Note: the PDK is modified. The flow below ran on ASAP7 with modified .lib files, in which the cells' delays, pin capacitances and power were randomly rescaled. The results are therefore not those of the original ASAP7. The other PDK files (.lef, .gds, wire RC) are unchanged.

--- config.mk ---
export PLATFORM = asap7
export DESIGN_NAME = clb_cfg_loader
export DESIGN_NICKNAME = d
export VERILOG_FILES = /design/src/rtl/clb_cfg_loader.sv
export SDC_FILE = /design/constraint.sdc
export NUM_CORES = 1
export LEC_CHECK = 0
export BC_NLDM_LIB_FILES = /design/modified/asap7sc7p5t_AO_RVT_FF_nldm_211120.lib /design/modified/asap7sc7p5t_INVBUF_RVT_FF_nldm_220122.lib /design/modified/asap7sc7p5t_OA_RVT_FF_nldm_211120.lib /design/modified/asap7sc7p5t_SIMPLE_RVT_FF_nldm_211120.lib /design/modified/asap7sc7p5t_SEQ_RVT_FF_nldm_220123.lib
export BUFFER_PORTS_ARGS = -buffer_cell BUFx4_ASAP7_75t_R
export CAP_MARGIN = 10
export CELL_PAD_IN_SITES_DETAIL_PLACEMENT = 1
export CELL_PAD_IN_SITES_GLOBAL_PLACEMENT = 2
export CORE_MARGIN = 1
export CORE_UTILIZATION = 41
export CORNER = BC
export DETAILED_ROUTE_END_ITERATION = 10
export HOLD_SLACK_MARGIN = 15.0
export PLACE_DENSITY_LB_ADDON = 0.15
export SLEW_MARGIN = 20
export SYNTH_ARGS = -nofsm -noshare
export SYNTH_HDL_FRONTEND = slang
export SYNTH_SLANG_ARGS = --single-unit
--- constraint.sdc ---
# times in ps, capacitances in fF
create_clock -name K -period 477 [get_ports K]
set_clock_uncertainty 5 [all_clocks]
set_input_delay 0 -clock K [delete_from_list [all_inputs] [get_ports K]]
set_output_delay 0 -clock K [all_outputs]
set_load 1 [all_outputs]
--- src/rtl/clb_cfg_loader.sv ---
// -----------------------------------------------------------------------------
// clb_cfg_loader
//
// Serial configuration loader for a column of NUM_CLB logic blocks.
//
// Wire format, MSB first:
//     PREAMBLE (8 bits)
//     length   (8 bits, must equal NUM_CLB)
//     NUM_CLB frames, each 37 config bits followed by 1 parity bit.
//     The 38 bits of every frame must contain an odd number of ones.
//
// Each good frame is written into a shadow image. Frame 0 goes to CLB 0.
// After the last frame passes its parity check, the whole shadow is copied
// to CFG in one cycle, so the CLBs never see a half-loaded image.
//
// Config word layout, bit 36 down to 0:
//     [36:27] mux2..mux6 selects (2 bits each)
//     [26:11] 16-bit LUT memory
//     [10:9]  comboption
//     [8:3]   o2m1_0, o2m2_0, o2m3_0, o2m1_1, o2m2_1, o2m3_1
//     [2:1]   DQmux1, DQmux2
//     [0]     floporlatch
//
// Ports:
//     K      in   clock, rising edge
//     RST    in   synchronous reset, active-high
//     DIN    in   serial bitstream data, MSB first
//     DVAL   in   DIN is valid; the bit is consumed on an edge where DVAL=1
//     CFG    out  committed config; CLB i at [i*CFG_W +: CFG_W]
//     CFG_WE out  one-cycle pulse in the cycle CFG takes a new image
//     BUSY   out  a load is in progress (LEN, DATA or COMMIT)
//     DONE   out  the last load committed successfully
//     ERR    out  sticky error (bad length or bad parity); cleared by RST only
// -----------------------------------------------------------------------------
module clb_cfg_loader #(
    parameter int                NUM_CLB   = 4,
    parameter int                CFG_W     = 37,
    parameter logic [7:0]        PREAMBLE  = 8'hF2,
    parameter logic [CFG_W-1:0]  DEF_FRAME = 37'h15_0008_B038
) (
    input  logic                       K,
    input  logic                       RST,
    input  logic                       DIN,
    input  logic                       DVAL,
    output logic [NUM_CLB*CFG_W-1:0]   CFG,
    output logic                       CFG_WE,
    output logic                       BUSY,
    output logic                       DONE,
    output logic                       ERR
);

    typedef enum logic [2:0] {
        S_IDLE   = 3'd0,
        S_LEN    = 3'd1,
        S_DATA   = 3'd2,
        S_COMMIT = 3'd3,
        S_DONE   = 3'd4,
        S_ERR    = 3'd5
    } state_t;

    // Wire frame length: payload plus one parity bit.
    localparam logic [5:0] LAST_BIT = 6'(CFG_W);
    localparam logic [7:0] LEN_VAL  = 8'(NUM_CLB);
    localparam logic [7:0] LAST_IDX = 8'(NUM_CLB - 1);

    state_t             state_q;
    // Only the 7 oldest bits are stored; the 8th is DIN itself, so a match
    // is seen on the very edge that accepts the last preamble bit.
    logic [6:0]         pre_q;
    logic [6:0]         len_q;
    logic [5:0]         bit_cnt_q;
    logic [7:0]         idx_q;
    // Payload bits of the frame in flight; the parity bit is never stored.
    logic [CFG_W-1:0]   frame_q;
    logic               cfg_we_q;
    logic               busy_q;
    logic               done_q;
    logic               err_q;

    logic               parity_ok;
    logic               frame_end;
    logic               shadow_we;
    logic               commit;

    // Decodes feeding the per-CLB registers below.
    always_comb begin
        parity_ok = 1'b0;
        frame_end = 1'b0;
        shadow_we = 1'b0;
        commit    = 1'b0;
        parity_ok = ^{frame_q, DIN};
        frame_end = (state_q == S_DATA) && DVAL && (bit_cnt_q == LAST_BIT);
        shadow_we = frame_end && parity_ok;
        commit    = (state_q == S_COMMIT);
    end

    // -------------------------------------------------------------------------
    // Control FSM with registered status outputs.
    // -------------------------------------------------------------------------
    always_ff @(posedge K) begin
        if (RST) begin
            state_q   <= S_IDLE;
            pre_q     <= '0;
            len_q     <= '0;
            bit_cnt_q <= '0;
            idx_q     <= '0;
            frame_q   <= '0;
            cfg_we_q  <= 1'b0;
            busy_q    <= 1'b0;
            done_q    <= 1'b0;
            err_q     <= 1'b0;
        end else begin
            cfg_we_q <= 1'b0;
            case (state_q)
                // IDLE and DONE both hunt for the preamble; DONE keeps the
                // flag up until a new load actually starts.
                S_IDLE, S_DONE: begin
                    if (DVAL) begin
                        pre_q <= {pre_q[5:0], DIN};
                        if ({pre_q, DIN} == PREAMBLE) begin
                            state_q   <= S_LEN;
                            pre_q     <= '0;
                            bit_cnt_q <= '0;
                            busy_q    <= 1'b1;
                            done_q    <= 1'b0;
                        end
                    end
                end

                S_LEN: begin
                    if (DVAL) begin
                        len_q <= {len_q[5:0], DIN};
                        if (bit_cnt_q == 6'd7) begin
                            bit_cnt_q <= '0;
                            idx_q     <= '0;
                            if ({len_q, DIN} == LEN_VAL) begin
                                state_q <= S_DATA;
                            end else begin
                                state_q <= S_ERR;
                                busy_q  <= 1'b0;
                                err_q   <= 1'b1;
                            end
                        end else begin
                            bit_cnt_q <= bit_cnt_q + 6'd1;
                        end
                    end
                end

                S_DATA: begin
                    if (DVAL) begin
                        frame_q <= {frame_q[CFG_W-2:0], DIN};
                        if (bit_cnt_q == LAST_BIT) begin
                            bit_cnt_q <= '0;
                            if (!parity_ok) begin
                                state_q <= S_ERR;
                                busy_q  <= 1'b0;
                                err_q   <= 1'b1;
                            end else if (idx_q == LAST_IDX) begin
                                state_q <= S_COMMIT;
                            end else begin
                                idx_q <= idx_q + 8'd1;
                            end
                        end else begin
                            bit_cnt_q <= bit_cnt_q + 6'd1;
                        end
                    end
                end

                // One cycle regardless of DVAL; the shadow copy happens in
                // the per-CLB registers on this same edge.
                S_COMMIT: begin
                    state_q  <= S_DONE;
                    cfg_we_q <= 1'b1;
                    busy_q   <= 1'b0;
                    done_q   <= 1'b1;
                    pre_q    <= '0;
                end

                // Absorbing until reset.
                default: begin
                    state_q <= S_ERR;
                end
            endcase
        end
    end

    // -------------------------------------------------------------------------
    // Per-CLB shadow and committed config registers.
    // -------------------------------------------------------------------------
    genvar gi;
    generate
        for (gi = 0; gi < NUM_CLB; gi++) begin : g_clb
            logic [CFG_W-1:0] shadow_q;
            logic [CFG_W-1:0] cfg_q;

            always_ff @(posedge K) begin
                if (RST) begin
                    shadow_q <= '0;
                    cfg_q    <= DEF_FRAME;
                end else begin
                    if (shadow_we && (idx_q == 8'(gi))) begin
                        shadow_q <= frame_q;
                    end
                    if (commit) begin
                        cfg_q <= shadow_q;
                    end
                end
            end

            assign CFG[gi*CFG_W +: CFG_W] = cfg_q;
        end
    endgenerate

    assign CFG_WE = cfg_we_q;
    assign BUSY   = busy_q;
    assign DONE   = done_q;
    assign ERR    = err_q;

endmodule

--- asap7_excerpts/config.mk ---
# From asap7/config.mk (excerpt)
# A value set with ?= is a default, which the design's own settings replace.
export DONT_USE_CELLS          = *x1p*_ASAP7* *xp*_ASAP7*
export DONT_USE_CELLS          += SDF* ICG*
export IO_PLACER_H             ?= M4
export IO_PLACER_V             ?= M5
export MIN_ROUTING_LAYER       ?= M2
export MIN_CLK_ROUTING_LAYER   ?= M4
export MAX_ROUTING_LAYER       ?= M7
--- asap7_excerpts/tech.lef ---
# From asap7/lef/asap7_tech_1x_201209.lef (excerpt)
LAYER M1
  TYPE ROUTING ;
  DIRECTION VERTICAL ;
  PITCH 0.036 ;
  WIDTH 0.018 ;
END M1
LAYER M2
  TYPE ROUTING ;
  DIRECTION HORIZONTAL ;
  WIDTH 0.018 ;
  PITCH 0.045 0.036 ;
END M2
LAYER M3
  TYPE ROUTING ;
  DIRECTION VERTICAL ;
  PITCH 0.036 ;
  WIDTH 0.018 ;
END M3
LAYER M4
  TYPE ROUTING ;
  DIRECTION HORIZONTAL ;
  PITCH 0.048 ;
  WIDTH 0.024 ;
END M4
LAYER M5
  TYPE ROUTING ;
  DIRECTION VERTICAL ;
  PITCH 0.048 ;
  WIDTH 0.024 ;
END M5
LAYER M6
  TYPE ROUTING ;
  DIRECTION HORIZONTAL ;
  PITCH 0.064 ;
  WIDTH 0.032 ;
END M6
LAYER M7
  TYPE ROUTING ;
  DIRECTION VERTICAL ;
  PITCH 0.064 ;
  WIDTH 0.032 ;
  TYPE ROUTING ;
  DIRECTION VERTICAL ;
END M7
# From asap7/lef/asap7sc7p5t_28_R_1x_220121a.lef (excerpt)
SITE asap7sc7p5t
  CLASS CORE ;
  SIZE 0.054 BY 0.270 ;
END asap7sc7p5t
--- asap7_excerpts/setRC.tcl ---
# From asap7/setRC.tcl (excerpt)
# Resistance in kohm and capacitance in fF, per um of wire. Final timing uses extracted values instead.
set_layer_rc -layer M2 -resistance 4.62311E-02 -capacitance 1.84542E-01
set_layer_rc -layer M3 -resistance 3.63251E-02 -capacitance 1.53955E-01
set_layer_rc -layer M4 -resistance 2.03083E-02 -capacitance 1.89434E-01
set_layer_rc -layer M5 -resistance 1.93005E-02 -capacitance 1.71593E-01
set_layer_rc -layer M6 -resistance 1.18619E-02 -capacitance 1.76146E-01
set_layer_rc -layer M7 -resistance 1.25311E-02 -capacitance 1.47030E-01
set_wire_rc -signal -resistance 3.23151E-02 -capacitance 1.73323E-01
set_wire_rc -clock -resistance 5.13971E-02 -capacitance 1.44549E-01
--- asap7_excerpts/modified/cells.lib ---
/* Modified .lib (not the original ASAP7 values) */
/* Excerpt of the modified library that the flow read. It holds, for a selection of cell families,
   the type with the most instances after synthesis of the first run. Some cells of the worst setup
   path after layout of the first run are included. Delay tables are given for some arcs of that
   path, cut to the rows and columns near its slews and loads. Where several tables fit an arc's
   edges, the slowest sets its delay; tables that set no delay on this path are left out. Further
   tables are examples, with their first few index points only. Units and nominal conditions, the
   same in each file, are given once. Everything else is left out. */
/* /design/modified/asap7sc7p5t_AO_RVT_FF_nldm_211120.lib (modified) */
library (asap7sc7p5t_AO_RVT_FF_nldm_211120) {
  delay_model : table_lookup;
  capacitive_load_unit (1,ff);
  leakage_power_unit : "1pW";
  time_unit : "1ps";
  voltage_unit : "1V";
  nom_voltage : 0.77;
  lu_table_template (delay_template_7x7_x1) {
    variable_1 : input_net_transition;
    variable_2 : total_output_net_capacitance;
  }
  power_lut_template (power_template_7x7_x1) {
    variable_1 : input_transition_time;
    variable_2 : total_output_net_capacitance;
  }
  cell (AOI211x1_ASAP7_75t_R) {
    area : 0.17496;
    leakage_power () {
      value : 32.1148;
    }
    pin (Y) {
      direction : output;
      function : "(!A1 * !B * !C) + (!A2 * !B * !C)";
      timing () {
        related_pin : "B";
        timing_sense : negative_unate;
        timing_type : combinational;
        when : "(!A1 * A2 * !C)";
        cell_fall (delay_template_7x7_x1) {
          index_1 ("10, 20");
          index_2 ("0.72, 1.44");
          values ( \
            "8.33678, 10.1567", \
            "10.7052, 13.0143" \
          );
        }
      }
      internal_power () {
        related_pin : "C";
        when : "(!A1 * !A2 * !B)";
        rise_power (power_template_7x7_x1) {
          index_1 ("5, 10, 20");
          index_2 ("0.72, 1.44");
          values ( \
            "0.303004, 0.308287", \
            "0.296245, 0.299833", \
            "0.294889, 0.296476" \
          );
        }
      }
    }
    pin (A1) {
      direction : input;
      capacitance : 1.24545;
    }
    pin (A2) {
      direction : input;
      capacitance : 1.35592;
    }
    pin (B) {
      direction : input;
      capacitance : 1.3261;
    }
    pin (C) {
      direction : input;
      capacitance : 1.44116;
    }
  }
}
/* /design/modified/asap7sc7p5t_INVBUF_RVT_FF_nldm_220122.lib (modified) */
library (asap7sc7p5t_INVBUF_RVT_FF_nldm_211120) {
  lu_table_template (delay_template_7x7_x1) {
    variable_1 : input_net_transition;
    variable_2 : total_output_net_capacitance;
  }
  cell (BUFx24_ASAP7_75t_R) {
    area : 0.4374;
    pin (Y) {
      direction : output;
      function : "A";
      timing () {
        related_pin : "A";
        timing_sense : positive_unate;
        timing_type : combinational;
        cell_rise (delay_template_7x7_x1) {
          index_1 ("40, 80, 160");
          index_2 ("23.04, 46.08, 92.16, 184.32");
          values ( \
            "42.4395, 48.7194, 60.0342, 81.4755", \
            "52.2206, 58.6118, 70.0066, 91.5543", \
            "64.7801, 71.467, 83.0503, 104.547" \
          );
        }
      }
    }
    pin (A) {
      direction : input;
      capacitance : 3.12882;
    }
  }
  cell (BUFx2_ASAP7_75t_R) {
    area : 0.0729;
    leakage_power () {
      value : 90.4577;
    }
    pin (Y) {
      direction : output;
      function : "A";
    }
    pin (A) {
      direction : input;
      capacitance : 0.69245;
    }
  }
  cell (INVx1_ASAP7_75t_R) {
    area : 0.04374;
    leakage_power () {
      value : 32.6162;
    }
    pin (Y) {
      direction : output;
      function : "!A";
    }
    pin (A) {
      direction : input;
      capacitance : 0.875156;
    }
  }
  cell (INVx2_ASAP7_75t_R) {
    area : 0.05832;
    pin (Y) {
      direction : output;
      function : "!A";
      timing () {
        related_pin : "A";
        timing_sense : negative_unate;
        timing_type : combinational;
        cell_rise (delay_template_7x7_x1) {
          index_1 ("40, 80");
          index_2 ("1.44, 2.88");
          values ( \
            "13.2834, 18.0908", \
            "17.8384, 24.3987" \
          );
        }
      }
    }
    pin (A) {
      direction : input;
      capacitance : 1.69018;
    }
  }
}
/* /design/modified/asap7sc7p5t_OA_RVT_FF_nldm_211120.lib (modified) */
library (asap7sc7p5t_OA_RVT_FF_nldm_211120) {
  lu_table_template (delay_template_7x7_x1) {
    variable_1 : input_net_transition;
    variable_2 : total_output_net_capacitance;
  }
  cell (OA211x2_ASAP7_75t_R) {
    area : 0.11664;
    leakage_power () {
      value : 93.3895;
    }
    pin (Y) {
      direction : output;
      function : "(A1 * B * C) + (A2 * B * C)";
      timing () {
        related_pin : "A1";
        timing_sense : positive_unate;
        timing_type : combinational;
        cell_rise (delay_template_7x7_x1) {
          index_1 ("5, 10, 20");
          index_2 ("1.44, 2.88, 5.76");
          values ( \
            "26.5218, 30.4736, 37.0004", \
            "28.4668, 32.2875, 38.8457", \
            "32.2116, 36.125, 42.6585" \
          );
        }
      }
    }
    pin (A1) {
      direction : input;
      capacitance : 0.514108;
    }
    pin (A2) {
      direction : input;
      capacitance : 0.541898;
    }
    pin (B) {
      direction : input;
      capacitance : 0.415166;
    }
    pin (C) {
      direction : input;
      capacitance : 0.424898;
    }
  }
}
/* /design/modified/asap7sc7p5t_SIMPLE_RVT_FF_nldm_211120.lib (modified) */
library (asap7sc7p5t_SIMPLE_RVT_FF_nldm_250407) {
  lu_table_template (delay_template_7x7) {
    variable_1 : input_net_transition;
    variable_2 : total_output_net_capacitance;
  }
  power_lut_template (power_template_7x7) {
    variable_1 : input_transition_time;
    variable_2 : total_output_net_capacitance;
  }
  cell (AND2x2_ASAP7_75t_R) {
    area : 0.08748;
    pin (Y) {
      direction : output;
      function : "(A * B)";
      timing () {
        related_pin : "B";
        timing_sense : positive_unate;
        timing_type : combinational;
        cell_rise (delay_template_7x7) {
          index_1 ("40, 80");
          index_2 ("1.44, 2.88, 5.76");
          values ( \
            "22.422, 24.9972, 29.4438", \
            "27.0549, 29.6772, 34.1573" \
          );
        }
      }
    }
    pin (A) {
      direction : input;
      capacitance : 0.531595;
    }
    pin (B) {
      direction : input;
      capacitance : 0.54239;
    }
  }
  cell (AND5x1_ASAP7_75t_R) {
    area : 0.11664;
    cell_leakage_power : 33.5689;
    leakage_power () {
      value : 33.5689;
    }
    pin (Y) {
      direction : output;
      function : "(A * B * C * D * E)";
    }
    pin (A) {
      direction : input;
      capacitance : 0.531834;
    }
    pin (B) {
      direction : input;
      capacitance : 0.489777;
    }
    pin (C) {
      direction : input;
      capacitance : 0.488448;
    }
    pin (D) {
      direction : input;
      capacitance : 0.488146;
    }
    pin (E) {
      direction : input;
      capacitance : 0.526781;
    }
  }
  cell (MAJx2_ASAP7_75t_R) {
    area : 0.13122;
    cell_leakage_power : 135.031;
    leakage_power () {
      value : 135.031;
    }
    pin (Y) {
      direction : output;
      function : "(A * B) + (A * C) + (B * C)";
      timing () {
        related_pin : "A";
        timing_sense : positive_unate;
        timing_type : combinational;
        cell_rise (delay_template_7x7) {
          index_1 ("5, 10, 20");
          index_2 ("1.44, 2.88");
          values ( \
            "13.2292, 15.2759", \
            "14.3789, 16.4225", \
            "16.6534, 18.6908" \
          );
        }
      }
    }
    pin (A) {
      direction : input;
      capacitance : 0.904322;
    }
    pin (B) {
      direction : input;
      capacitance : 1.71346;
    }
    pin (C) {
      direction : input;
      capacitance : 1.47557;
    }
  }
  cell (NAND2x1_ASAP7_75t_R) {
    area : 0.08748;
    cell_leakage_power : 40.1625;
    leakage_power () {
      value : 40.1625;
    }
    pin (Y) {
      direction : output;
      function : "(!A) + (!B)";
      timing () {
        related_pin : "A";
        timing_sense : negative_unate;
        timing_type : combinational;
        cell_rise (delay_template_7x7) {
          index_1 ("5, 10, 20");
          index_2 ("0.72, 1.44");
          values ( \
            "9.69368, 12.1965", \
            "11.7425, 14.2603", \
            "15.3679, 18.3636" \
          );
        }
      }
      internal_power () {
        related_pin : "B";
        rise_power (power_template_7x7) {
          index_1 ("5, 10");
          index_2 ("0.72, 1.44, 2.88");
          values ( \
            "0.362589, 0.396427, 0.427388", \
            "0.330702, 0.36006, 0.394208" \
          );
        }
      }
    }
    pin (A) {
      direction : input;
      capacitance : 1.44583;
    }
    pin (B) {
      direction : input;
      capacitance : 1.44794;
    }
  }
  cell (NOR2x1_ASAP7_75t_R) {
    area : 0.08748;
    cell_leakage_power : 48.1665;
    leakage_power () {
      value : 48.1665;
    }
    pin (Y) {
      direction : output;
      function : "(!A * !B)";
      timing () {
        related_pin : "A";
        timing_sense : negative_unate;
        timing_type : combinational;
        cell_rise (delay_template_7x7) {
          index_1 ("5, 10, 20");
          index_2 ("0.72, 1.44");
          values ( \
            "9.95342, 12.7246", \
            "11.7413, 14.6009", \
            "14.0446, 17.4541" \
          );
        }
      }
    }
    pin (A) {
      direction : input;
      capacitance : 1.31822;
    }
    pin (B) {
      direction : input;
      capacitance : 1.33607;
    }
  }
  cell (OR4x1_ASAP7_75t_R) {
    area : 0.10206;
    cell_leakage_power : 51.9005;
    leakage_power () {
      value : 51.9005;
    }
    pin (Y) {
      direction : output;
      function : "(A) + (B) + (C) + (D)";
      timing () {
        related_pin : "A";
        timing_sense : positive_unate;
        timing_type : combinational;
        cell_rise (delay_template_7x7) {
          index_1 ("5, 10, 20");
          index_2 ("0.72, 1.44, 2.88");
          values ( \
            "15.2043, 18.3436, 24.2311", \
            "17.3768, 20.5198, 26.4245", \
            "20.3714, 23.5771, 29.5321" \
          );
        }
      }
    }
    pin (A) {
      direction : input;
      capacitance : 0.650361;
    }
    pin (B) {
      direction : input;
      capacitance : 0.607509;
    }
    pin (C) {
      direction : input;
      capacitance : 0.606211;
    }
    pin (D) {
      direction : input;
      capacitance : 0.624139;
    }
  }
  cell (XNOR2x2_ASAP7_75t_R) {
    area : 0.16038;
    cell_leakage_power : 104.968;
    leakage_power () {
      value : 104.968;
    }
    pin (Y) {
      direction : output;
      function : "(A * B) + (!A * !B)";
      timing () {
        related_pin : "A";
        timing_sense : non_unate;
        timing_type : combinational;
        cell_rise (delay_template_7x7) {
          index_1 ("5, 10");
          index_2 ("1.44, 2.88");
          values ( \
            "21.15, 23.4628", \
            "22.3285, 24.6468" \
          );
        }
      }
    }
    pin (A) {
      direction : input;
      capacitance : 1.26622;
    }
    pin (B) {
      direction : input;
      capacitance : 1.18678;
    }
  }
}
/* /design/modified/asap7sc7p5t_SEQ_RVT_FF_nldm_220123.lib (modified) */
library (asap7sc7p5t_SEQ_RVT_FF_nldm_220123) {
  lu_table_template (delay_template_7x7) {
    variable_1 : input_net_transition;
    variable_2 : total_output_net_capacitance;
  }
  power_lut_template (passive_power_template_7x1) {
    variable_1 : input_transition_time;
  }
  cell (DFFHQNx1_ASAP7_75t_R) {
    area : 0.2916;
    leakage_power () {
      value : 143.163;
    }
    pin (QN) {
      direction : output;
      function : "IQN";
      timing () {
        related_pin : "CLK";
        timing_sense : non_unate;
        timing_type : rising_edge;
        cell_fall (delay_template_7x7) {
          index_1 ("20, 40");
          index_2 ("5.76, 11.52");
          values ( \
            "51.9335, 65.987", \
            "55.6572, 69.7008" \
          );
        }
      }
    }
    pin (CLK) {
      direction : input;
      capacitance : 0.615972;
      internal_power () {
        when : "(!D * !QN)";
        fall_power (passive_power_template_7x1) {
          index_1 ("5, 10");
          values ( \
            "0.751836, 0.745767" \
          );
        }
      }
    }
    pin (D) {
      direction : input;
      capacitance : 0.733193;
    }
    ff (IQN,IQNN) {
      clocked_on : "CLK";
      next_state : "!D";
    }
  }
}
Results with the modified .lib:
## Yosys cells after proc, flatten, opt, wreduce, memory -nomap -nowiden

Index checks and enable logic that the tools add are counted.

- Add/sub/neg operators: 2
- Multipliers: 0
- Divide/modulo/power cells: 0
- $lt $le $gt $ge: 0
- Equal/unequal tests: 22
- Shift operators: 0
- Muxes and demuxes: 47
- Bitwise logic cells: 0
- Reductions and logical operators: 24

Operators with widths:

| kind | count |
|---|---|
| 8-bit two-way mux | 6 |
| 38-bit XOR reduction | 1 |
| 6-bit two-way mux | 6 |
| 3-bit two-way mux | 9 |
| 7-bit AND reduction | 3 |
| 2-bit inequality test, second input constant | 9 |
| 6-bit case mux with 3 select lines | 1 |
| 1-bit two-way mux | 17 |
| 8-bit by 2-bit equality test with 1-bit output, second input constant | 2 |
| 8-bit case mux with 2 select lines | 1 |
| 7-bit two-way mux | 2 |
| 7-bit case mux with 2 select lines | 1 |
| 3-bit case mux with 4 select lines | 1 |
| 9-bit AND reduction | 1 |
| 8-bit by 1-bit adder with 8-bit output, second input constant | 1 |
| 8-bit by 1-bit equality test with 1-bit output, second input constant | 1 |
| 8-bit by 3-bit equality test with 1-bit output, second input constant | 1 |
| 8-bit equality test, second input constant | 1 |
| 8-bit logical NOT | 1 |
| 1-bit logical AND | 7 |
| 6-bit by 1-bit adder with 6-bit output, second input constant | 1 |
| 3-bit by 2-bit equality test with 1-bit output, second input constant | 2 |
| 6-bit by 3-bit equality test with 1-bit output, second input constant | 1 |
| 6-bit equality test, second input constant | 1 |
| 14 further kinds | 18 |

- Register bits after elaboration: 368
- Bits in latches: 0
- RAM bits: 0
- Bits in read-only memories: 0
- Bits of input ports: 4
- Output and inout port bits: 152
- Word-level logic and storage cells: 113
- Memories: 0

## Logic depth before layout (Yosys ltp)

Gate-level depths: netlist of the first run.

- Depth after elaboration: 6
- Mapped depth: 11
- Depth with buffers taken out: 8

## Worst setup path before layout of the first run

Ideal clock, no wire load.

- Kind: flip-flop to flip-flop
- From: register frame_q[2]
- To: register g_clb[2].shadow_q[10]
- Library setup time: 11.2 ps
- Arrival: 334.6 ps
- Required time: 460.8 ps
- Setup slack: 126.2 ps
- Cell stages (with the launch flop): 12
- Clock period less this slack: 350.8 ps
- Path through: DFFHQNx1 > BUFx6f > XOR2x2 > XNOR2x1 > XNOR2x1 > XNOR2x1 > XNOR2x1 > XNOR2x2 > OR4x2 > BUFx12f > BUFx12f > AOI211x1

- Longest elaborated chain between the ends: 3

Ends and longest elaborated chain:

| item | line | RTL |
|---|---|---|
| start: declaration | 74 | `logic [CFG_W-1:0] frame_q;` |
| start signal: assignment | 151 | `frame_q <= {frame_q[CFG_W-2:0], DIN};` |
| 38-bit XOR reduction | 91 | `parity_ok = ^{frame_q, DIN};` |
| 1-bit logical AND | 93 | `shadow_we = frame_end && parity_ok;` |
| 1-bit logical AND | 201 | `if (shadow_we && (idx_q == 8'(gi))) begin` |
| end signal: assignment | 202 | `shadow_q <= frame_q;` |
| end: declaration | 193 | `logic [CFG_W-1:0] shadow_q;` |

No other way between the ends.
A chain may end at the register's enable or synchronous reset.

## Final worst setup path of the first run

- From: register state_q[1]
- To: register g_clb[2].shadow_q[21]

- Longest elaborated chain between the ends: 5

Ends and longest elaborated chain:

| item | line | RTL |
|---|---|---|
| start: declaration | 66 | `state_t state_q;` |
| start signal: assignment | 102 | `state_q <= S_IDLE;` |
| start signal: assignment | 121 | `state_q <= S_LEN;` |
| start signal: assignment | 137 | `state_q <= S_DATA;` |
| 3-bit by 2-bit equality test with 1-bit output | 92 | `frame_end = (state_q == S_DATA) && DVAL && (bit_cnt_q == LAST_BIT);` |
| 1-bit logical AND (2 in a row) | 92 |  |
| 1-bit logical AND | 93 |  |
| 1-bit logical AND | 201 |  |

No other way between the ends.

## Cells and area after synthesis of the first run, for the excerpt's cell types

Instances and area:

| library cell | count | area of all instances (sq um) |
|---|---|---|
| DFFHQNx1 | 368 | 107.309 |
| NAND2x1 | 240 | 20.995 |
| INVx1 | 209 | 9.142 |
| OA211x2 | 156 | 18.196 |
| AOI211x1 | 151 | 26.419 |
| BUFx2 | 144 | 10.498 |
| AND5x1 | 77 | 8.981 |
| XNOR2x2 | 19 | 3.047 |
| OR4x1 | 11 | 1.123 |
| AND2x2 | 9 | 0.787 |
| NOR2x1 | 3 | 0.262 |
| INVx2 | 2 | 0.117 |
| MAJx2 | 1 | 0.131 |
| other types (23) | 262 | 29.758 |
| total | 1652 | 236.765 |

## Worst setup path after layout of the first run, arc by arc

Extracted parasitics: loads include the wires, and delays are computed at the effective capacitance, not at the whole load.

- Kind: flip-flop to flip-flop
- Clock arrival at the launching flip-flop: 106.6 ps

Arc by arc:

| library cell | arc | transitions | wire delay to the input (ps) | input slew (ps) | fanout | load (fF) | cell delay (ps) | output arrival (ps) |
|---|---|---|---|---|---|---|---|---|
| DFFHQNx1 | CLK to QN | rise to fall | 0.0 | 23.3 | 9 | 10.24 | 62.4 | 169.0 |
| INVx2 | A to Y | fall to rise | 2.3 | 60.9 | 3 | 2.43 | 19.5 | 190.8 |
| AND3x1 | B to Y | rise to rise | 0.3 | 24.3 | 7 | 7.53 | 40.1 | 231.1 |
| AND2x2 | B to Y | rise to rise | 0.9 | 51.3 | 2 | 1.53 | 23.9 | 255.9 |
| AND3x2 | C to Y | rise to rise | 0.1 | 9.8 | 2 | 2.60 | 24.1 | 280.0 |
| BUFx6f | A to Y | rise to rise | 0.1 | 14.2 | 28 | 21.61 | 29.9 | 310.0 |
| BUFx24 | A to Y | rise to rise | 3.1 | 41.6 | 60 | 47.46 | 41.9 | 355.0 |
| BUFx24 | A to Y | rise to rise | 17.7 | 67.5 | 62 | 44.78 | 48.0 | 420.7 |
| AND5x1 | E to Y | rise to rise | 23.1 | 81.1 | 1 | 1.41 | 36.5 | 480.3 |
| AOI211x1 | B to Y | rise to fall | 0.1 | 17.5 | 1 | 0.80 | 10.4 | 490.8 |

- Arrival: 490.8 ps
- Required time: 567.6 ps
- Setup slack: 76.7 ps

Results with the modified .lib:
==> impl_metrics.csv, run 1 <==
group,metric,value,unit
floorplan,fp.dieW,26.03,um
cells_and_area,syn_to_final_growth,8.806,%
sta,period_needed,400.3,ps
yosys,synth_cell_types,36,
clock_network,h-tree-depth,1,
sta,hold_viol,0,
setup_path,critPathKind,"flip-flop to flip-flop",
sta,fmax,2498,MHz
power,p_seq_frac,0.410,
power,p_sw_frac,0.3603,
floorplan,row_count,88,
yosys,ys_top_cells_by_area,"DFFHQNx1 (45%), AOI211x1 (11%), NAND2x1 (8.9%)",
global_routing,use_m2,0.2427,
power,p_clk_frac,0.287,
detailed_routing,post_drt_wl_per_cell,2.946,um
yosys,ys_ff_latch,368,
sta,tightest_slew,226.3,ps
yosys,synth_seq_area_share,0.4532,
global_routing,grt_pass1_vias,14210,
placed_design,hpwl,3.674,mm
global_routing,gr-total-overflow,0,
sta,relSlewSlack,0.2927,
sta,timing.hold.ws,17.77,ps
power,worst_ir_drop_vdd,9428,uV
run_status,outcome,"finished clean",
global_routing,grt.busiest_layer,"M2",
sta,tns,0,ps
global_routing,use_m3,0.1970,
power,p_comb_frac,0.303,
clock_network,cts.sinks,368,
global_routing,grt_use_m4,0.01830,
cells_and_area,ff_latch_area,107.3,sq um
clock_network,cts_tree,"built",
sta,setup_violations,0,
yosys,netlist_instances,1652,
global_routing,grt_max_degree,149,
placed_design,dp.cells,1857,
floorplan,dieArea,677.6,sq um
detailed_routing,avgViaCountPerCell,8.067,
clock_network,path_clk_slew,25,ps
detailed_routing,vias,15380,
setup_path,worstSetupStartpointType,"flip-flop",
detailed_routing,drc,0,
floorplan,core_area,569.7,sq um
cells_and_area,final_cells,1907,
placed_design,gp_congestion,0.5721,
clock_network,clockBufferDepth,3,
worst_hold_path,hold_class,"primary input to flip-flop",
global_routing,grt_use_total,0.09713,
yosys,ys.warnings.count,1,
setup_path,crit_fanout,62,
yosys,ys.flop_type,"DFFHQNx1",
detailed_routing,firstDrtPassIters,4,
yosys,syn_area_per_cell,0.1433,sq um
sta,layout_setup_ws,76.73,ps
power,p_int,1992,uW
setup_path,required,568,ps
detailed_routing,ant_nets,0,
clock_network,clock_latency,110,ps
sta,rsz0062_at_grt,"no",
clock_network,cts_made_buffers,19,
yosys,synth_top_area_cell,"DFFHQNx1",
power,pwr_density_cell,12090,mW/mm^2
yosys,postSynth.asyncResetShare,0,
detailed_routing,routed_wl,5.618,mm
floorplan,die_h,26.03,um
cells_and_area,drive_above_1_share,0.2709,
power,p_switching,1122,uW
sta,finalMaxSlewViolations,0,
setup_path,endpoint_kind,"flip-flop",
global_routing,grt_pass1_wl,8.359,mm
yosys,syn_nets,1656,
placed_design,pre_cts_slack,92.01,ps
placed_design,port_buffers,155,
cells_and_area,multiInputGateArea,104.3,sq um
cells_and_area,fill_cells,3366,
clock_network,cts-root-buf,"BUFx8",
job,max-cap-violations,0,
cells_and_area,diodes,0,
sta,period_share,0.8391,
setup_path,arrival,491,ps
power,p_leak,0.1482,uW
detailed_routing,detail_route.iter0.violations,352,
cells_and_area,final_nets,1724,
yosys,synth.top_cell.area_share,0.4532,
floorplan,start_util,0.4156,
yosys,syn_area,236.8,sq um
floorplan,pin_count,156,
power by group through the flow:
stage | logic (uW) | registers [uW] | clock network [uW]
6_report | 943 | 1280 | 895
5_1_grt | 963 | 1280 | 935
4_1_cts | 968 | 1280 | 907
3_5_place_dp | 960 | 1330 | 0
3_3_place_gp | 963 | 1330 | 0
2_1_floorplan | 891 | 1310 | 0
cells by family after synthesis:
logic type,after synthesis,synth area share
XOR/XNOR,39,0.02734
AND/OR/NAND/NOR,451,0.1826
buffers and inverters,390,0.1072
AO/OA/AOI/OAI,403,0.2291
flip-flops,368,0.4532
adder cells (fa/ha/maj),1,0.0005542
synthesized netlist by cell type, types with 9 or more instances:
cell type / instances
INVx1: 209
BUFx12f: 12
OA211x2: 156
AND2x2: 9
XNOR2x2: 19
AND5x1: 77
BUFx2: 144
NAND2x1: 240
AOI211x1: 151
DFFHQNx1: 368
AND4x1: 77
AND3x1: 13
OR4x1: 11
BUFx3: 14
XNOR2x1: 15
AO32x1: 9
AO21x1: 63
OR3x1: 10
sequential cells by signal, summed over array words and instances, names as in the netlist:
name / flops
g_clb.cfg_q: 148
DONE: 1
BUSY: 1
state_q: 3
CFG_WE: 1
frame_q: 37
bit_cnt_q: 6
g_clb.shadow_q: 148
idx_q: 8
pre_q: 7
ERR: 1
len_q: 7
per-layer routing:
| layer | part of all wire | wire length (um) | vias up |
|---|---|---|---|
| M1 | - | - | 5868 |
| M2 | 0.43 | 2442 | 8756 |
| M3 | 0.48 | 2714 | 643 |
| M4 | 0.064 | 360 | 116 |
| M5 | 0.018 | 102 | 0 |
| M6 | 0 | 0 | 0 |
| M7 | 0 | 0 | - |
metrics by stage:
step | power (uW) | instance area, sq um | util
finish | 3114 | 257.6 | 0.4522
global route | 3177 | 257.6 | 0.4522
CTS | 3150 | 256.3 | 0.4499
detailed placement | 2286 | 247.6 | 0.4346
global placement | 2289 | 247.6 | 0.4346
floorplan | 2202 | 236.8 | -
what timing repair did:
item,CTS,global route
hold endpoints to repair,182,0
hold buffers,15,0
setup buffers,0,0
final cells by class:
type,count,share of cell area
Clock buffer,24,0.02547
Clock inverter,8,0.003679
Inverter,211,0.03605
Multi-Input combinational cell,894,0.4047
Sequential cell,368,0.4165
Tap cell,176,0.01992
Timing Repair Buffer,226,0.09361
final timing paths:
path	from	to	slack, ps	cells past startpoint
max	state_q[1]$_SDFFE_PP0P_	g_clb[2].shadow_q[21]$_SDFFE_PP0P_	77	9
min	RST	g_clb[1].shadow_q[25]$_SDFFE_PP0P_	18	6
max reg2reg	state_q[1]$_SDFFE_PP0P_	g_clb[2].shadow_q[21]$_SDFFE_PP0P_	77	9
min reg2reg	ERR$_SDFFE_PP0P_	ERR$_SDFFE_PP0P_	35	1
cell usage in the layout (no fill, tap or decap), drive strengths merged:
cell type	n
AND3	13
BUF	250
AO221	1
NAND2	240
AND4	77
MAJ	1
AO21	63
OR3	10
OR2	4
XNOR2	34
OA31	1
OR5	3
NOR3	1
AO22	1
AND5	77
AO32	9
XOR2	5
OA211	156
CKINVDC	1
AOI21	8
NOR2	3
AOI221	1
AND2	9
OAI21	2
OAI22	4
OR4	14
AOI211	151
INV	218
OA21	6
DFFHQN	368
critical path, cell delays in order, from the launching register on:
cell      delay (ps)
DFFHQNx1          62
INVx2             19
AND3x1            40
AND2x2            24
AND3x2            24
BUFx6f            30
BUFx24            42
BUFx24            48
AND5x1            37
AOI211x1          10
Note: power is estimated with default switching activity, not from simulation.
==> run 2: changes to the inputs <==
==> constraint.sdc (replaced) <==
# times in ps, capacitances in fF
create_clock -name K -period 380 [get_ports K]
set_clock_uncertainty 5 [all_clocks]
set_input_delay 0 -clock K [delete_from_list [all_inputs] [get_ports K]]
set_output_delay 0 -clock K [all_outputs]
set_load 1 [all_outputs]
Results with the modified .lib:
==> impl_metrics.csv, run 2 (synthesis gave the netlist of run 1 again) <==
group,metric,value,unit
setup_path,crit_end,"g_clb[2].shadow_q[16]$_SDFFE_PP0P_",
cells_and_area,final_common_cell,"DFFHQNx1",
global_routing,grt_use_total,0.09579,
detailed_routing,firstDrtPassIters,5,
floorplan,start_util,0.4156,
clock_network,h-tree-depth,1,
power,p_comb_frac,0.327,
sta,layout_setup_ws,8.253,ps
sta,period_needed,371.7,ps
floorplan,core_area,569.7,sq um
worst_hold_path,hold_class,"primary input to flip-flop",
global_routing,grt_pass1_vias,14200,
setup_path,r2r_slack,8,ps
clock_network,clock_latency,112,ps
setup_path,cp-startpoint,"state_q[2]$_SDFFE_PP0P_",
floorplan,dieArea,677.6,sq um
detailed_routing,drc,0,
cells_and_area,multiInputGateArea,104.3,sq um
setup_path,required,474,ps
global_routing,gr-total-overflow,0,
run_status,outcome,"finished clean",
power,p_switching,1471,uW
power,p_leak,0.1524,uW
global_routing,grt_max_degree,149,
setup_path,crit_fanout,74,
floorplan,row_count,88,
power,p_int,2579,uW
placed_design,hpwl,3.668,mm
sta,tns,0,ps
placed_design,pre_cts_slack,27.01,ps
sta,relSlewSlack,0.3192,
cells_and_area,fill_cells,3414,
cells_and_area,diodes,0,
cells_and_area,drive_above_1_share,0.2856,
detailed_routing,ant_nets,0,
cells_and_area,final_nets,1756,
clock_network,cts_made_buffers,19,
sta,period_share,0.9783,
setup_path,arrival,466,ps
cells_and_area,syn_to_final_growth,10.03,%
cells_and_area,stdcell_area,260.5,sq um
floorplan,die_h,26.03,um
power,p_total,4050,uW
global_routing,grt_pass1_wl,8.235,mm
placed_design,dpl_cell_area,250.4,sq um
setup_path,timing.rr.start,"state_q[2]$_SDFFE_PP0P_",
clock_network,cts_tree,"built",
floorplan,fp.dieW,26.03,um
cells_and_area,finish.utilization,0.4573,
placed_design,gp_congestion,0.5502,
sta,rsz0062_at_grt,"no",
detailed_routing,avgViaCountPerCell,8.013,
power,p_sw_frac,0.3633,
setup_path,worstSetupStartpointType,"flip-flop",
setup_path,endpoint_kind,"flip-flop",
power,p_clk_frac,0.282,
cells_and_area,ff_latch_area,107.3,sq um
job,max-cap-violations,0,
clock_network,cts-root-buf,"BUFx8",
sta,fmax,2690,MHz
sta,tightest_slew,217.9,ps
detailed_routing,vias,15550,
sta,hold_viol,0,
clock_network,cts.sinks,368,
detailed_routing,routed_wl,5.594,mm
detailed_routing,detail_route.iter0.violations,345,
cells_and_area,largestRegisters,"g_clb.cfg_q x148, g_clb.shadow_q x148, frame_q x37",
sta,setup_violations,0,
cells_and_area,layout_common_cells,"DFFHQNx1 (367), NAND2x1 (240), INVx1 (208)",
power,p_seq_frac,0.391,
power,pwr_density_cell,15550,mW/mm^2
clock_network,clockBufferDepth,3,
sta,finalMaxSlewViolations,0,
placed_design,port_buffers,155,
clock_network,path_clk_slew,24,ps
power,worst_ir_drop_vdd,12480,uV
detailed_routing,post_drt_wl_per_cell,2.882,um
floorplan,pin_count,156,
setup_path,reg2reg_to,"g_clb[2].shadow_q[16]$_SDFFE_PP0P_",
setup_path,critPathKind,"flip-flop to flip-flop",
setup_path,worst-r2r-cell-count,8,
-- run 2: cell count changes in the layout (fill, tap and decap cells not counted), sizes merged --
cell,delta
BUF,+34
INV,-1
CKINVDC,+1
-- run 2: stage by stage --
stage,hold slack (ps),cells
floorplan,14.28,1652
global placement,33.11,1888
detailed placement,33.19,1888
CTS,15.55,1939
global route,20.26,1941
finish,22.02,1941
-- run 2: final cells by class --
| class | count | share of cell area |
|---|---|---|
| sequential | 368 | 0.4120 |
| clock buffer | 26 | 0.02608 |
| multi-input combinational | 894 | 0.4002 |
| timing repair buffer | 258 | 0.1019 |
| inverter | 211 | 0.03565 |
| clock inverter | 8 | 0.004478 |
| tap | 176 | 0.01970 |
-- run 2: power groups by stage --
stage          Clock [uW]  Sequential (uW)  Combinational (uW)
6_report             1140             1580                1320
5_1_grt              1200             1590                1360
4_1_cts              1160             1580                1310
3_5_place_dp            0             1650                1310
3_3_place_gp            0             1650                1290
2_1_floorplan           0             1650                1120
-- run 2: worst min path at each step --
stage	cells past startpoint	endpoint	startpoint	slack [ps]
floorplan	1	frame_q[0]$_SDFFE_PP0P_	DIN	14
global placement	1	ERR$_SDFFE_PP0P_	ERR$_SDFFE_PP0P_	33
detailed placement	1	ERR$_SDFFE_PP0P_	ERR$_SDFFE_PP0P_	33
CTS	6	state_q[1]$_SDFFE_PP0P_	DVAL	16
global route	6	frame_q[2]$_SDFFE_PP0P_	DVAL	20
finish	6	state_q[1]$_SDFFE_PP0P_	DVAL	22
-- run 2: critical path: stages (launching register included) --
cell      delay [ps]
DFFHQNx1          57
AND3x1            49
AND2x2            25
BUFx2             19
AND3x2            25
BUFx6f            46
BUFx24            56
AND5x1            35
AOI211x1          12
-- run 2: timing repair --
item                                    in CTS  in global routing
endpoints found under the setup margin       0                 71
hold endpoints to repair                   208                  0
hold buffers                                17                  0
setup buffers                                0                  0
-- run 2: layer usage --
| layer | global-route usage | wire length [um] | up-vias |
|---|---|---|---|
| M4 | 0.01910 | 372 | 125 |
| M7 | 0 | 0 | - |
| M5 | 0.01655 | 149 | 0 |
| M6 | 0 | 0 | 0 |
| M1 | - | - | 5938 |
| M2 | 0.2395 | 2418 | 8837 |
| M3 | 0.1908 | 2654 | 654 |
==> run 3: changes to the inputs <==
--- a/config.mk
+++ b/config.mk
@@ -15,7 +15,7 @@
 export CORNER = BC
 export DETAILED_ROUTE_END_ITERATION = 10
 export HOLD_SLACK_MARGIN = 15.0
-export PLACE_DENSITY_LB_ADDON = 0.15
+export PLACE_DENSITY_LB_ADDON = 0.1
 export SLEW_MARGIN = 20
 export SYNTH_ARGS = -nofsm -noshare
 export SYNTH_HDL_FRONTEND = slang
Results with the modified .lib:
==> impl_metrics.csv, run 3 (synthesis gave the netlist of run 1 again) <==
group,metric,value,unit
detailed_routing,wl_m4,369,um
global_routing,grt_pass1_vias,14100,
clock_network,clockBufferDepth,3,
setup_path,r2r_slack,-22,ps
detailed_routing,firstDrtPassIters,4,
cells_and_area,final_cells,1929,
sta,hold_viol,0,
worst_hold_path,hold_class,"primary input to flip-flop",
global_routing,grt_max_degree,149,
global_routing,grt_use_total,0.09580,
cells_and_area,final_common_cell,"DFFHQNx1",
worst_hold_path,whs_path_depth,6,
detailed_routing,detail_route.iter0.violations,353,
global_routing,grt_pass1_wl,8.229,mm
setup_path,critPathKind,"flip-flop to flip-flop",
detailed_routing,ant_nets,0,
cells_and_area,layout_common_cells,"DFFHQNx1 (368), NAND2x1 (240), INVx1 (208)",
setup_path,crit_fanout,148,
detailed_routing,wl_m2,2.400,mm
sta,setup_violations,68,
setup_path,endpoint_kind,"flip-flop",
worst_hold_path,worstHoldStart,"DVAL",
floorplan,start_util,0.4156,
placed_design,port_buffers,155,
sta,fmax,2490,MHz
run_status,violations,"max-slew violations, negative setup slack",
setup_path,max_stage_delay,66,ps
clock_network,cts.sinks,368,
cells_and_area,diodes,0,
sta,relSlewSlack,-0.1589,
floorplan,row_count,88,
power,pwr_density_cell,14930,mW/mm^2
sta,layout_setup_ws,-21.68,ps
clock_network,cts_made_buffers,19,
floorplan,die_h,26.03,um
cells_and_area,final_nets,1748,
setup_path,crit_slowest_cell,"DFFHQNx1",
floorplan,core_area,569.7,sq um
sta,tns,-983.8,ps
floorplan,pin_count,156,
detailed_routing,routed_wl,5.538,mm
setup_path,required,475,ps
clock_network,cts_tree,"built",
power,p_total,3850,uW
run_status,outcome,"complete, but fails checks",
clock_network,path_clk_slew,23,ps
clock_network,cts_resized,0,
sta,tightest_slew,370.9,ps
clock_network,clock_latency,108,ps
setup_path,timing.rr.start,"state_q[0]$_SDFFE_PP0P_",
detailed_routing,post_drt_wl_per_cell,2.871,um
placed_design,gp_congestion,0.5780,
setup_path,worstSetupStartpointType,"flip-flop",
floorplan,fp.dieW,26.03,um
global_routing,gr-total-overflow,0,
power,p_leak,0.1497,uW
cells_and_area,drive_above_1_share,0.2801,
detailed_routing,drc,0,
setup_path,crit_chain,"AND3x1, AND2x2, AND3x2, BUFx6f, AND4x1, AOI211x1",
sta,period_share,1.057,
cells_and_area,syn_to_final_growth,8.911,%
sta,rsz0062_at_grt,"no",
sta,finalMaxSlewViolations,65,
detailed_routing,vias,15380,
sta,period_needed,401.7,ps
setup_path,worst-r2r-cell-count,6,
floorplan,dieArea,677.6,sq um
detailed_routing,wl_m3,2.632,mm
power,worst_ir_drop_vdd,20050,uV
cells_and_area,stdcell_area,257.9,sq um
clock_network,h-tree-depth,1,
detailed_routing,topRoutingLayerUsed,"M5",
placed_design,dp.cells,1884,
placed_design,pre_cts_slack,21.09,ps
setup_path,cp-startpoint,"state_q[0]$_SDFFE_PP0P_",
placed_design,dpl_cell_area,250.0,sq um
setup_path,arrival,496,ps
placed_design,hpwl,3.649,mm
clock_network,cts-root-buf,"BUFx8",
cells_and_area,largestRegisters,"g_clb.cfg_q x148, g_clb.shadow_q x148, frame_q x37",
job,max-cap-violations,0,
detailed_routing,avgViaCountPerCell,7.975,
## run 3: cell types whose count changed in the layout (fill, tap and decap cells not counted), sizes merged
cell | before | now
CKINVDC | 2 | 0
BUF | 284 | 275
INV | 217 | 216
## run 3: path summary, 6_finish.rpt
check / end
worst max register to register: g_clb[3].shadow_q[6]$_SDFFE_PP0P_
worst min register to register: ERR$_SDFFE_PP0P_
worst max-delay path: g_clb[3].shadow_q[6]$_SDFFE_PP0P_
worst min-delay path: state_q[1]$_SDFFE_PP0P_
## run 3: repair_timing
| action | CTS | global route |
|---|---|---|
| hold endpoints to repair | 243 | 10 |
| hold buffers | 12 | 1 |
| setup buffers | 0 | 0 |
## run 3: cell type report
cell class | count | area, sq um
Inverter | 211 | 9.287
Clock inverter | 5 | 0.2916
Fill cell | 3368 | 311.8
Clock buffer | 25 | 6.226
Sequential cell | 368 | 107.3
Multi-Input combinational cell | 894 | 104.3
Tap cell | 176 | 5.132
Timing Repair Buffer | 250 | 25.35
## run 3: layer usage
metal	GRT usage	vias up
M7	0	-
M6	0	0
M5	0.01482	0
M4	0.01755	125
M3	0.1910	646
M2	0.2422	8697
M1	-	5916
## run 3: metrics by stage
stage	hold slack [ps]	utilization
2_1_floorplan	14.28	-
3_3_place_gp	33.08	0.4388
3_5_place_dp	33.05	0.4388
4_1_cts	16.41	0.4518
5_1_grt	20.69	0.4527
6_report	23.72	0.4527
## run 3: worst max-delay path, delay by kind of cell (launching register included)
family | cells | cell delay, ps
AO/OA/AOI/OAI | 1 | 12
flip-flops | 1 | 66
buffers and inverters | 1 | 46
AND/OR/NAND/NOR | 4 | 154
## run 3: report_power, final
group	switching (uW)	internal (uW)	leakage, uW
Combinational	814	416	0.0871
Clock	570	466	0.00647
Sequential	28.9	1550	0.0561
